### src/rtl/madd_seq_approx.sv
// Sequential shift-add a*b+c with a per-transaction truncated-partial-product (approximate) mode.
// Optional error monitor: define MADD_ERR_MON_EN to add the err_flag port and exact reference.
module madd_seq_approx #(
    parameter int unsigned W          = 2,
    parameter int unsigned TRUNC      = 1,
    parameter int unsigned ERR_THRESH = 1
) (
    input  logic             clk,
    input  logic             rst_n,
    input  logic             in_valid,
    output logic             in_ready,
    input  logic [W-1:0]     a,
    input  logic [W-1:0]     b,
    input  logic [W-1:0]     c,
    input  logic             approx_en,
    output logic             out_valid,
    input  logic             out_ready,
    output logic [2*W-1:0]   result
`ifdef MADD_ERR_MON_EN
    ,
    output logic             err_flag
`endif
);

    localparam int unsigned AW = 2 * W;
    localparam int unsigned CW = (W > 1) ? $clog2(W) : 1;
    localparam logic [AW-1:0] KEEP_MASK = {AW{1'b1}} << TRUNC;
    localparam logic [CW-1:0] CNT_LAST  = CW'(W - 1);

    // The threshold must also fit the 2W-bit error magnitude.
    if (W < 2 || TRUNC > W || (64'(ERR_THRESH) >> (2 * W)) != 64'd0) begin : g_bad_params
        $error("madd_seq_approx: illegal parameter combination");
    end

    typedef enum logic [1:0] {IDLE, MUL, DONE} state_e;

    state_e          state_q, state_d;
    logic [W-1:0]    a_q, a_d, b_q, b_d;
    logic            approx_q, approx_d;
    logic [AW-1:0]   acc_q, acc_d;
    logic [CW-1:0]   cnt_q, cnt_d;
    logic            in_ready_q, in_ready_d;
    logic            out_valid_q, out_valid_d;
    logic [AW-1:0]   result_q, result_d;
    logic [AW-1:0]   pp, pp_eff;
    logic            accept;

    assign accept = (state_q == IDLE) && in_valid && in_ready_q;

    always_comb begin
        pp     = AW'(a_q) << cnt_q;
        pp_eff = approx_q ? (pp & KEEP_MASK) : pp;
    end

    always_ff @(posedge clk or negedge rst_n) begin
        if (!rst_n) begin
            state_q <= IDLE;
        end else begin
            state_q <= state_d;
        end
    end

    always_comb begin
        state_d = state_q;
        case (state_q)
            IDLE:    if (accept) state_d = MUL;
            MUL:     if (cnt_q == CNT_LAST) state_d = DONE;
            DONE:    if (out_ready) state_d = IDLE;
            default: state_d = IDLE;
        endcase
    end

    // Datapath and registered-output next values.
    always_comb begin
        a_d      = a_q;
        b_d      = b_q;
        approx_d = approx_q;
        acc_d    = acc_q;
        cnt_d    = cnt_q;
        result_d = result_q;
        case (state_q)
            IDLE: begin
                if (accept) begin
                    a_d      = a;
                    b_d      = b;
                    approx_d = approx_en;
                    acc_d    = AW'(c);
                    cnt_d    = '0;
                end
            end
            MUL: begin
                if (b_q[cnt_q]) acc_d = acc_q + pp_eff;
                cnt_d = cnt_q + CW'(1);
            end
            default: ;
        endcase
        if (state_q == MUL && state_d == DONE) result_d = acc_d;
        in_ready_d  = (state_d == IDLE);
        out_valid_d = (state_d == DONE);
    end

    always_ff @(posedge clk or negedge rst_n) begin
        if (!rst_n) begin
            a_q         <= '0;
            b_q         <= '0;
            approx_q    <= 1'b0;
            acc_q       <= '0;
            cnt_q       <= '0;
            in_ready_q  <= 1'b1;
            out_valid_q <= 1'b0;
            result_q    <= '0;
        end else begin
            a_q         <= a_d;
            b_q         <= b_d;
            approx_q    <= approx_d;
            acc_q       <= acc_d;
            cnt_q       <= cnt_d;
            in_ready_q  <= in_ready_d;
            out_valid_q <= out_valid_d;
            result_q    <= result_d;
        end
    end

    assign in_ready  = in_ready_q;
    assign out_valid = out_valid_q;
    assign result    = result_q;

`ifdef MADD_ERR_MON_EN
    logic [W-1:0]  c_q, c_d;
    logic          err_q, err_d;
    logic [AW-1:0] exact_ref, abs_err;

    // Error is judged against the final accumulator value on the MUL->DONE edge.
    always_comb begin
        exact_ref = AW'(a_q) * AW'(b_q) + AW'(c_q);
        abs_err   = (exact_ref >= acc_d) ? (exact_ref - acc_d) : (acc_d - exact_ref);
        c_d       = c_q;
        err_d     = err_q;
        if (accept) c_d = c;
        if (state_q == MUL && state_d == DONE) begin
            err_d = (abs_err > AW'(ERR_THRESH));
        end else if (state_d != DONE) begin
            err_d = 1'b0;
        end
    end

    always_ff @(posedge clk or negedge rst_n) begin
        if (!rst_n) begin
            c_q   <= '0;
            err_q <= 1'b0;
        end else begin
            c_q   <= c_d;
            err_q <= err_d;
        end
    end

    assign err_flag = err_q;
`endif

endmodule
### config.mk
export PLATFORM = asap7
export DESIGN_NAME = madd_seq_approx
export DESIGN_NICKNAME = d
export VERILOG_FILES = /design/src/rtl/madd_seq_approx.sv
export SDC_FILE = /design/constraint.sdc
export NUM_CORES = 1
export LEC_CHECK = 0
export ABC_AREA = 0
export BUFFER_PORTS_ARGS = -buffer_cell BUFx2_ASAP7_75t_R
export CELL_PAD_IN_SITES_DETAIL_PLACEMENT = 2
export CELL_PAD_IN_SITES_GLOBAL_PLACEMENT = 2
export CORE_ASPECT_RATIO = 1.25
export CORE_UTILIZATION = 40
export CORNER = WC
export DETAILED_ROUTE_END_ITERATION = 6
export PLACE_DENSITY_LB_ADDON = 0.1
export RECOVER_POWER = 100
export SKIP_LAST_GASP = 1
export SLEW_MARGIN = 10
export SYNTH_ARGS = -nofsm -noshare
export SYNTH_HDL_FRONTEND = slang
export SYNTH_SLANG_ARGS = --single-unit
export TNS_END_PERCENT = 100
### constraint.sdc
# times in ps, capacitances in fF
create_clock -name clk -period 750 [get_ports clk]
set_input_delay 150 -clock clk [delete_from_list [all_inputs] [get_ports clk]]
set_output_delay 150 -clock clk [all_outputs]
set_load 2 [all_outputs]
==> metrics.md, run 1 <==
| Metric | Value |
|---|---|
| R2r endpoint | result[1]$_DFFE_PN0P_ |
| Hold buffer count at CTS | 0 |
| Core ar. | 34.3 um2 |
| Seq pwr share | a little over a third |
| Leak | between 100 and 150 nW |
| Crit-path max cell delay | 127 ps |
| Status | finished, final reports clean |
| # resized after CTS | 0 |
| FF+latch count, synth | 17 |
| Vias | a little under 1,000 |
| I/O Buffers | 16 |
| Initial core utilization | approximately 41% |
| Row cnt | 24 |
| Ys Warns | 1 |
| Clk sinks | 17 |
| Vias in the first global route | 1,032 |
| Setup Skew | 5.03 ps |
| Max Cap Viol | 0 |
| Post-route ant nets | 0 |
| GRT Resource Usage Total | under 10% |
| Vias per cell | 5.41 |
| Unrepaired setup endpoints after global routing | no |
| Crit. Startpoint | cnt_q$_DFFE_PN0P_ |
| Hold_ws | 89.9 ps |
| CTS H-Tree Depth | 1 |
| Switching share of power | 40.4% |
| Crit Path Max Fanout | 7 |
| Crit path launch type | register |
| Drt first-iter violations | 17 |
| Post-Synthesis Cells | just under 100 |
| Final-stage net count | ~140 |
| Die W | roughly 7.3 um |
| Clock insertion delay at the later pin of the skew report | 65 ps |
| Power Density | 7760 nW/um2 |
| Final Max Slew Viols | 0 |
| Fin area | 17.4 um2 |
| Seq/Total Area, Yosys | 45.5% |
| Switch Pwr | 54.4 uW |
| Critical R2R Launch | cnt_q$_DFFE_PN0P_ |
| Peak VDD IR | 2090 uV |
| Overflow after GRT | 0 |
| Largest net degree at the start of global routing | 18 |
| Setup TNS | 0 ps |
| Die H | 8.65 um |
| Setup repair bufs after CTS | 0 |
| Crit path top cell by count | INVx1 |
| CP endpoint kind | register |
| FMAX | 2060 MHz |
| Max-Slew Margin vs Limit | between 50% and 60% |
| # diodes | 0 |
| CTS max path bufs | 2 |
| Syn avg cell area | 0.144 um2 |
| DR pass1 iterations | 2 |
| Worst Tran Pin Value | 152 ps |
| Synthesized area | 14.2 um2 |
| I/O pin total | 17 |
| Worst EP arrival | 551 ps |
| Final period util | roughly 65% |
| CP cell instances | NAND2x1, OR3x1, INVx1, FAx1, INVx1, AO211x2, OA211x2, AO221x1, OA21x2 |
| DR DRC count | 0 |
| Internal power | roughly 80 uW |
| Global placer's final weighted congestion | 0.499 |
| Area grow syn2layout | 22.7% |
| Final critical-path required period | 485 ps |
| First-pass GRT wire length | ~450 um |
| Most frequent cells in the layout | 20 x BUFx2, 17 x DFFASRHQNx1, 17 x TIEHIx1, 12 x INVx1, 11 x NAND2x1 |
| Reg-to-reg slack, setup | 265 ps |
| Layout cell share with drive strength beyond 1 | 35.9% |
| Final setup fails | 0 |
| Detailed-route wire length | 274 um |
| Top FF cell, synth | DFFASRHQNx1 |
| Clock Power Share | 7.8% |
| Root buffer cell | BUFx2 |
| Combinational group share of total power | 55.7% |
| Routed wire per std cell | around 1.5 um |
| CTS Buf Count | 3 |
| Worst Reg-to-Reg Cells | 9 |
| Hold Path Class | in2async |
| Post-DP HPWL | 230 um |
| CP Class | reg2reg |
| Most common library cell in the layout ignoring fill and taps | BUFx2 |
| Placed cell area | 17.1 um2 |
| Final Hold Fails | 0 |
| Filler cell count | between 200 and 300 |
| Critical path's slowest cell | DFFASRHQNx1 |
| Critical Path RT | 816 ps |
| Final design utilization | 50.6% |
| Die Area | 63.3 um2 |
| Async SR Flop Fraction | between 90% and 100% |
| TritonCTS clock tree | built |
| Number of distinct library cells after synthesis | 30 |
| Clock slew at reported path FFs | 45 ps |
-- layout make-up --
type / instances / area, um2 / share of cell area, %
Timing Repair Buffer: 16 / 1.17 / 6.72
Inverter: 14 / 0.671 / 3.86
Tap cell: 48 / 1.40 / 8.06
Clock buffer: 4 / 0.292 / 1.68
Multi-Input combinational cell: 63 / 6.65 / 38.3
Sequential cell: 17 / 6.44 / 37.1
Tie cell: 17 / 0.744 / 4.28
-- cells by family (layout without fill, tap and decap cells) --
family / Yosys count / count (layout) / synth area share, %
AO/OA/AOI/OAI: 20 / 20 / 16.6
AND/OR/NAND/NOR: 41 / 41 / 27.9
buffers and inverters: 17 / 34 / 7.11
XOR/XNOR: 1 / 1 / 1.13
other: 1 / 17 / 0.309
adder cells (fa/ha/maj): 1 / 1 / 1.44
flip-flops: 17 / 17 / 45.5
-- worst max-delay path, delay by kind of cell (launching register included) --
kind,cells,cell delay [ps]
buf+inv,2,43
simple gates,2,81
flops,1,127
fa+ha+maj,1,57
compound gates,4,177
-- power by group through the flow --
stage               Combinational, mW  Clock [mW]  Sequential (mW)
floorplan                      0.0680           0           0.0475
global placement               0.0740           0           0.0494
detailed placement             0.0758           0           0.0498
CTS                            0.0760      0.0108           0.0492
global route                   0.0792      0.0114           0.0501
finish                         0.0751      0.0105           0.0491
-- through the flow --
stage	cells	setup slack [ps]	power, mW
2_1_floorplan	114	261	0.115
3_3_place_gp	175	278	0.123
3_5_place_dp	175	267	0.126
4_1_cts	179	265	0.136
5_1_grt	179	253	0.141
6_report	179	265	0.135
-- metal layers --
| metal | share of wire (%) | track usage, % | wire length (um) | up-vias |
|---|---|---|---|---|
| M1 | - | - | - | 373 |
| M6 | 0 | 0 | 0 | 0 |
| M2 | 36 | 11.6 | 98 | 559 |
| M4 | 5.8 | 1.71 | 16 | 7 |
| M5 | 1.8 | 1.62 | 5 | 0 |
| M3 | 56 | 12.5 | 153 | 30 |
| M7 | 0 | 0 | 0 | - |
-- state kept, by name, indices dropped and copies added (netlist names) --
register / cells
acc_q: 4
result: 4
a_q: 2
b_q: 2
approx_q: 1
cnt_q: 1
in_ready: 1
out_valid: 1
state_q: 1
-- synthesized netlist by cell type (2+ instances only) --
cell type	instances	area (um2)
AOI21x1	2	0.233
OR3x1	4	0.350
NAND2x1	11	0.962
DFFASRHQNx1	17	6.44
AND4x1	2	0.204
NOR2x1	3	0.262
INVx1	12	0.525
AND3x1	2	0.175
AND2x2	8	0.700
OR2x2	3	0.262
AO21x1	5	0.437
OAI22x1	2	0.292
OR4x2	2	0.233
OA21x2	7	0.714
NAND3x1	3	0.481
-- worst max path at each step --
stage	endpoint	slack, ps	cells after the start
2_1_floorplan	result[1]$_DFFE_PN0P_	261	10
3_3_place_gp	result[1]$_DFFE_PN0P_	278	9
3_5_place_dp	result[1]$_DFFE_PN0P_	267	9
4_1_cts	result[1]$_DFFE_PN0P_	265	9
5_1_grt	result[1]$_DFFE_PN0P_	253	9
6_report	result[1]$_DFFE_PN0P_	265	9
(Power assumes the default switching activity.)
==> run 2: changes to the inputs <==
ABC_AREA = 1   (was 0)
CORE_UTILIZATION = 38   (was 40)
clock period = 490 ps   (was 750 ps; I/O delays follow)
==> run 2 against run 1 <==
Setup slack worse by 230 ps. Clock power is 61% higher. Critical path depth is 1 lower. Critical endpoint is now result[2]$_DFFE_PN0P_. Highest routed layer unchanged.
==> metrics.md, run 2 <==
| Metric | Value |
|---|---|
| Status | finished, final reports clean |
| Area grow syn2layout | 19.6% |
| TritonCTS clock tree | built |
| Vias | 1,044 (+7.7%) |
| Internal power | 114 uW (+43%) |
| Crit path launch type | register |
| Seq/Total Area, Yosys | 39.4% (-6.2 points) |
| Filler cell count | 292 (+16%) |
| Clk sinks | 17 (unchanged) |
| Post-Place Worst Slack | 34.7 ps (-232 ps) |
| Ranking of synthesized cells by area | DFFASRHQNx1 39%, NOR2x1 8.0%, AOI21x1 5.7% |
| DR DRC count | 0 (unchanged) |
| Setup Skew | 5.44 ps (+0.407 ps) |
| Top delay family on crit path | flip-flops |
| CP cell instances | INVx2, NAND2x1, NAND2x2, FAx1, XNOR2x2, AOI211x1, OAI21x1, OAI21x1 |
| Crit-path max cell delay | 136 ps (+8 ps) |
| I/O pin total | 17 (unchanged) |
| Post-DP HPWL | 266 um (+16%) |
| Biggest area consumer among synthesized cells | DFFASRHQNx1 |
| Overflow after GRT | 0 (unchanged) |
| Seq pwr share | 32.3% (-4.1 points) |
| Peak VDD IR | 3410 uV (+63%) |
| Row cnt | 26 (+8.3%) |
| Max-Slew Margin vs Limit | 46.9% (-5.5 points) |
| Clock insertion delay at the later pin of the skew report | 67 ps (+2 ps) |
| Placed cell area | 19.5 um2 (+14%) |
| Share of the synthesized area in the top cell type | 39.4% (-6.2 points) |
| Vias per cell | 5.00 (-7.7%) |
| Crit path top cell by count | OAI21x1 |
| Max Cap Viol | 0 (unchanged) |
| Die H | 9.34 um (+8.0%) |
| Unrepaired setup endpoints after global routing | no |
| GRT Resource Usage Total | 5.84% (+0.15 points) |
| Critical path depth in cells | 8 (-1) |
| Die W | 7.87 um (+7.5%) |
| Synthesized area | 16.4 um2 (+16%) |
| Root buffer cell | BUFx2 |
| Final Max Slew Viols | 0 (unchanged) |
| First-pass GRT wire length | 538 um (+20%) |
| Fin area | 19.6 um2 (+13%) |
| Async SR Flop Fraction | 100% (unchanged) |
| Clock slew at reported path FFs | 48 ps (+3 ps) |
| Setup ws final | 34.8 ps (-230 ps) |
| Power Density | 11,200 nW/um2 (+44%) |
| List of most frequent post-synthesis cells | 18 x INVx1, 17 x DFFASRHQNx1, 15 x NOR2x1 |
| Die Area | 73.5 um2 (+16%) |
| Critical Path RT | 526 ps (-290 ps) |
| FF+latch count, synth | 17 (unchanged) |
| Final setup fails | 0 (unchanged) |
| Post-Synthesis Cells | 121 (+23%) |
| CTS H-Tree Depth | 1 (unchanged) |
| Worst Reg-to-Reg Cells | 8 (-1) |
| Final period util | 92.9% (+28 points) |
| Most common library cell in the layout ignoring fill and taps | BUFx2 |
| Area fraction in compound gates after synthesis | 19.2% (+2.7 points) |
| Post-route ant nets | 0 (unchanged) |
| Routed wire per std cell | 1.51 um (-1.2%) |
| Final-stage net count | 170 (+18%) |
| CP endpoint kind | register |
| Leak | 167 nW (+19%) |
| I/O Buffers | 16 (unchanged) |
| XOR/XNOR share of the synthesized area | 1.96% (+0.83 points) |
| Layout cell share with drive strength beyond 1 | 26.8% (-9.1 points) |
| Vias in the first global route | 1,221 (+18%) |
| DR pass1 iterations | 3 (+1) |
| Largest family of logic cells by synthesized area | simple AND/OR/NAND/NOR gates |
| CTS max path bufs | 2 (unchanged) |
| Combinational group share of total power | 60.0% (+4.3 points) |
| Core ar. | 40.9 um2 (+19%) |
| CP Class | reg2reg |
| Worst Tran Pin Value | 170 ps (+17.5 ps) |
| # diodes | 0 (unchanged) |
| Final critical-path required period | 455 ps (-30.0 ps) |
| Global placer's final weighted congestion | 0.492 (-1.3%) |
| Crit Path Max Fanout | 5 (-2) |
| CTS Buf Count | 3 (unchanged) |
| Most frequent cells in the layout | 23 x BUFx2, 18 x INVx1, 17 x DFFASRHQNx1, 17 x TIEHIx1, 16 x NOR2x1 |
| Post-synthesis adder-cell area fraction | 1.25% (-0.20 points) |
| Most used standard cell by instance count after synthesis | INVx1 |
| Hold Path Class | in2async |
| Ys Warns | 1 (unchanged) |
| Final Hold Fails | 0 (unchanged) |
| Simple-gate area share of the yosys netlist | 27.2% (-0.75 points) |
| # resized after CTS | 0 (unchanged) |
| Top FF cell, synth | DFFASRHQNx1 |
| Detailed-route wire length | 316 um (+15%) |
| Drt first-iter violations | 22 (+5) |
| Switching share of power | 47.7% (+7.3 points) |
| Hold_ws | 35.7 ps (-54.2 ps) |
| Setup TNS | 0 ps (unchanged) |
| Initial core utilization | 40.0% (-1.3 points) |
| Largest net degree at the start of global routing | 18 (unchanged) |
| Crit path buffers/inverters | 1 (-1) |
| Switch Pwr | 104 uW (+92%) |
| Clock Power Share | 7.7% (about the same) |
| Worst EP arrival | 491 ps (-60 ps) |
| FMAX | 2200 MHz (+6.6%) |
| Critical path's slowest cell | DFFASRHQNx1 |
| Hold buffer count at CTS | 0 (unchanged) |
| Number of distinct library cells after synthesis | 27 (-10%) |
| Setup repair bufs after CTS | 0 (unchanged) |
| Syn avg cell area | 0.135 um2 (-6.3%) |
[run 2: changes by cell type in the layout (fill, tap and decap cells not counted), moves of 5 or more]
cell	delta
NOR2x1	+13
OAI21x1	+8
AND2x2	-7
AOI21x1	+6
INVx1	+6
AND3x1	+5
OA21x2	-5
[run 2: cell type report]
class	count	area, um2	area share [%]
multi-input cells	75	7.95	40.6
repair buffers	19	1.39	7.07
clock buffers	4	0.292	1.49
tie cells	17	0.744	3.80
inverters	25	1.25	6.40
flip-flops and latches	17	6.44	32.9
well taps	52	1.52	7.74
[run 2: cells by family after synthesis]
group,count (synthesis)
other,1
xor gates and xnor gates,2
DFF,17
adders and majority gates,1
AOI/OAI and AO/OA,28
buffers and inverters,28
and+or+nand+nor,44
[run 2: path summary, 6_finish.rpt]
check / startpoint / slack (ps) / endpoint
max: cnt_q$_DFFE_PN0P_ / 35 / result[2]$_DFFE_PN0P_
max reg2reg: cnt_q$_DFFE_PN0P_ / 35 / result[2]$_DFFE_PN0P_
min reg2reg: result[2]$_DFFE_PN0P_ / 85 / result[2]$_DFFE_PN0P_
min in group clk: b[1] / 55 / b_q[1]$_DFFE_PN0P_
min: rst_n / 36 / out_valid$_DFF_PN0_
max in group asynchronous: rst_n / 390 / in_ready$_DFF_PN1_
[run 2: power groups by stage]
| stage | clock network [mW] | registers (mW) | logic (mW) |
|---|---|---|---|
| after floorplan | 0 | 0.0705 | 0.120 |
| after global placement | 0 | 0.0725 | 0.132 |
| after detailed placement | 0 | 0.0725 | 0.135 |
| after CTS | 0.0171 | 0.0716 | 0.136 |
| after global routing | 0.0178 | 0.0720 | 0.139 |
| final | 0.0169 | 0.0706 | 0.131 |
[run 2: stage by stage]
step,cells,util [%],total power [mW]
2_1_floorplan,137,-,0.190
3_3_place_gp,205,47.5,0.205
3_5_place_dp,205,47.5,0.208
4_1_cts,209,48.3,0.224
5_1_grt,209,47.8,0.229
6_report,209,47.8,0.219
[run 2: per-layer routing]
layer / routed length (um) / up-vias / GRT usage (%)
M4: 12 / 16 / 1.46
M6: 0 / 0 / 0
M5: 16 / 0 / 2.36
M1: - / 426 / -
M2: 113 / 573 / 11.3
M3: 173 / 29 / 13.0
M7: 0 / - / 0
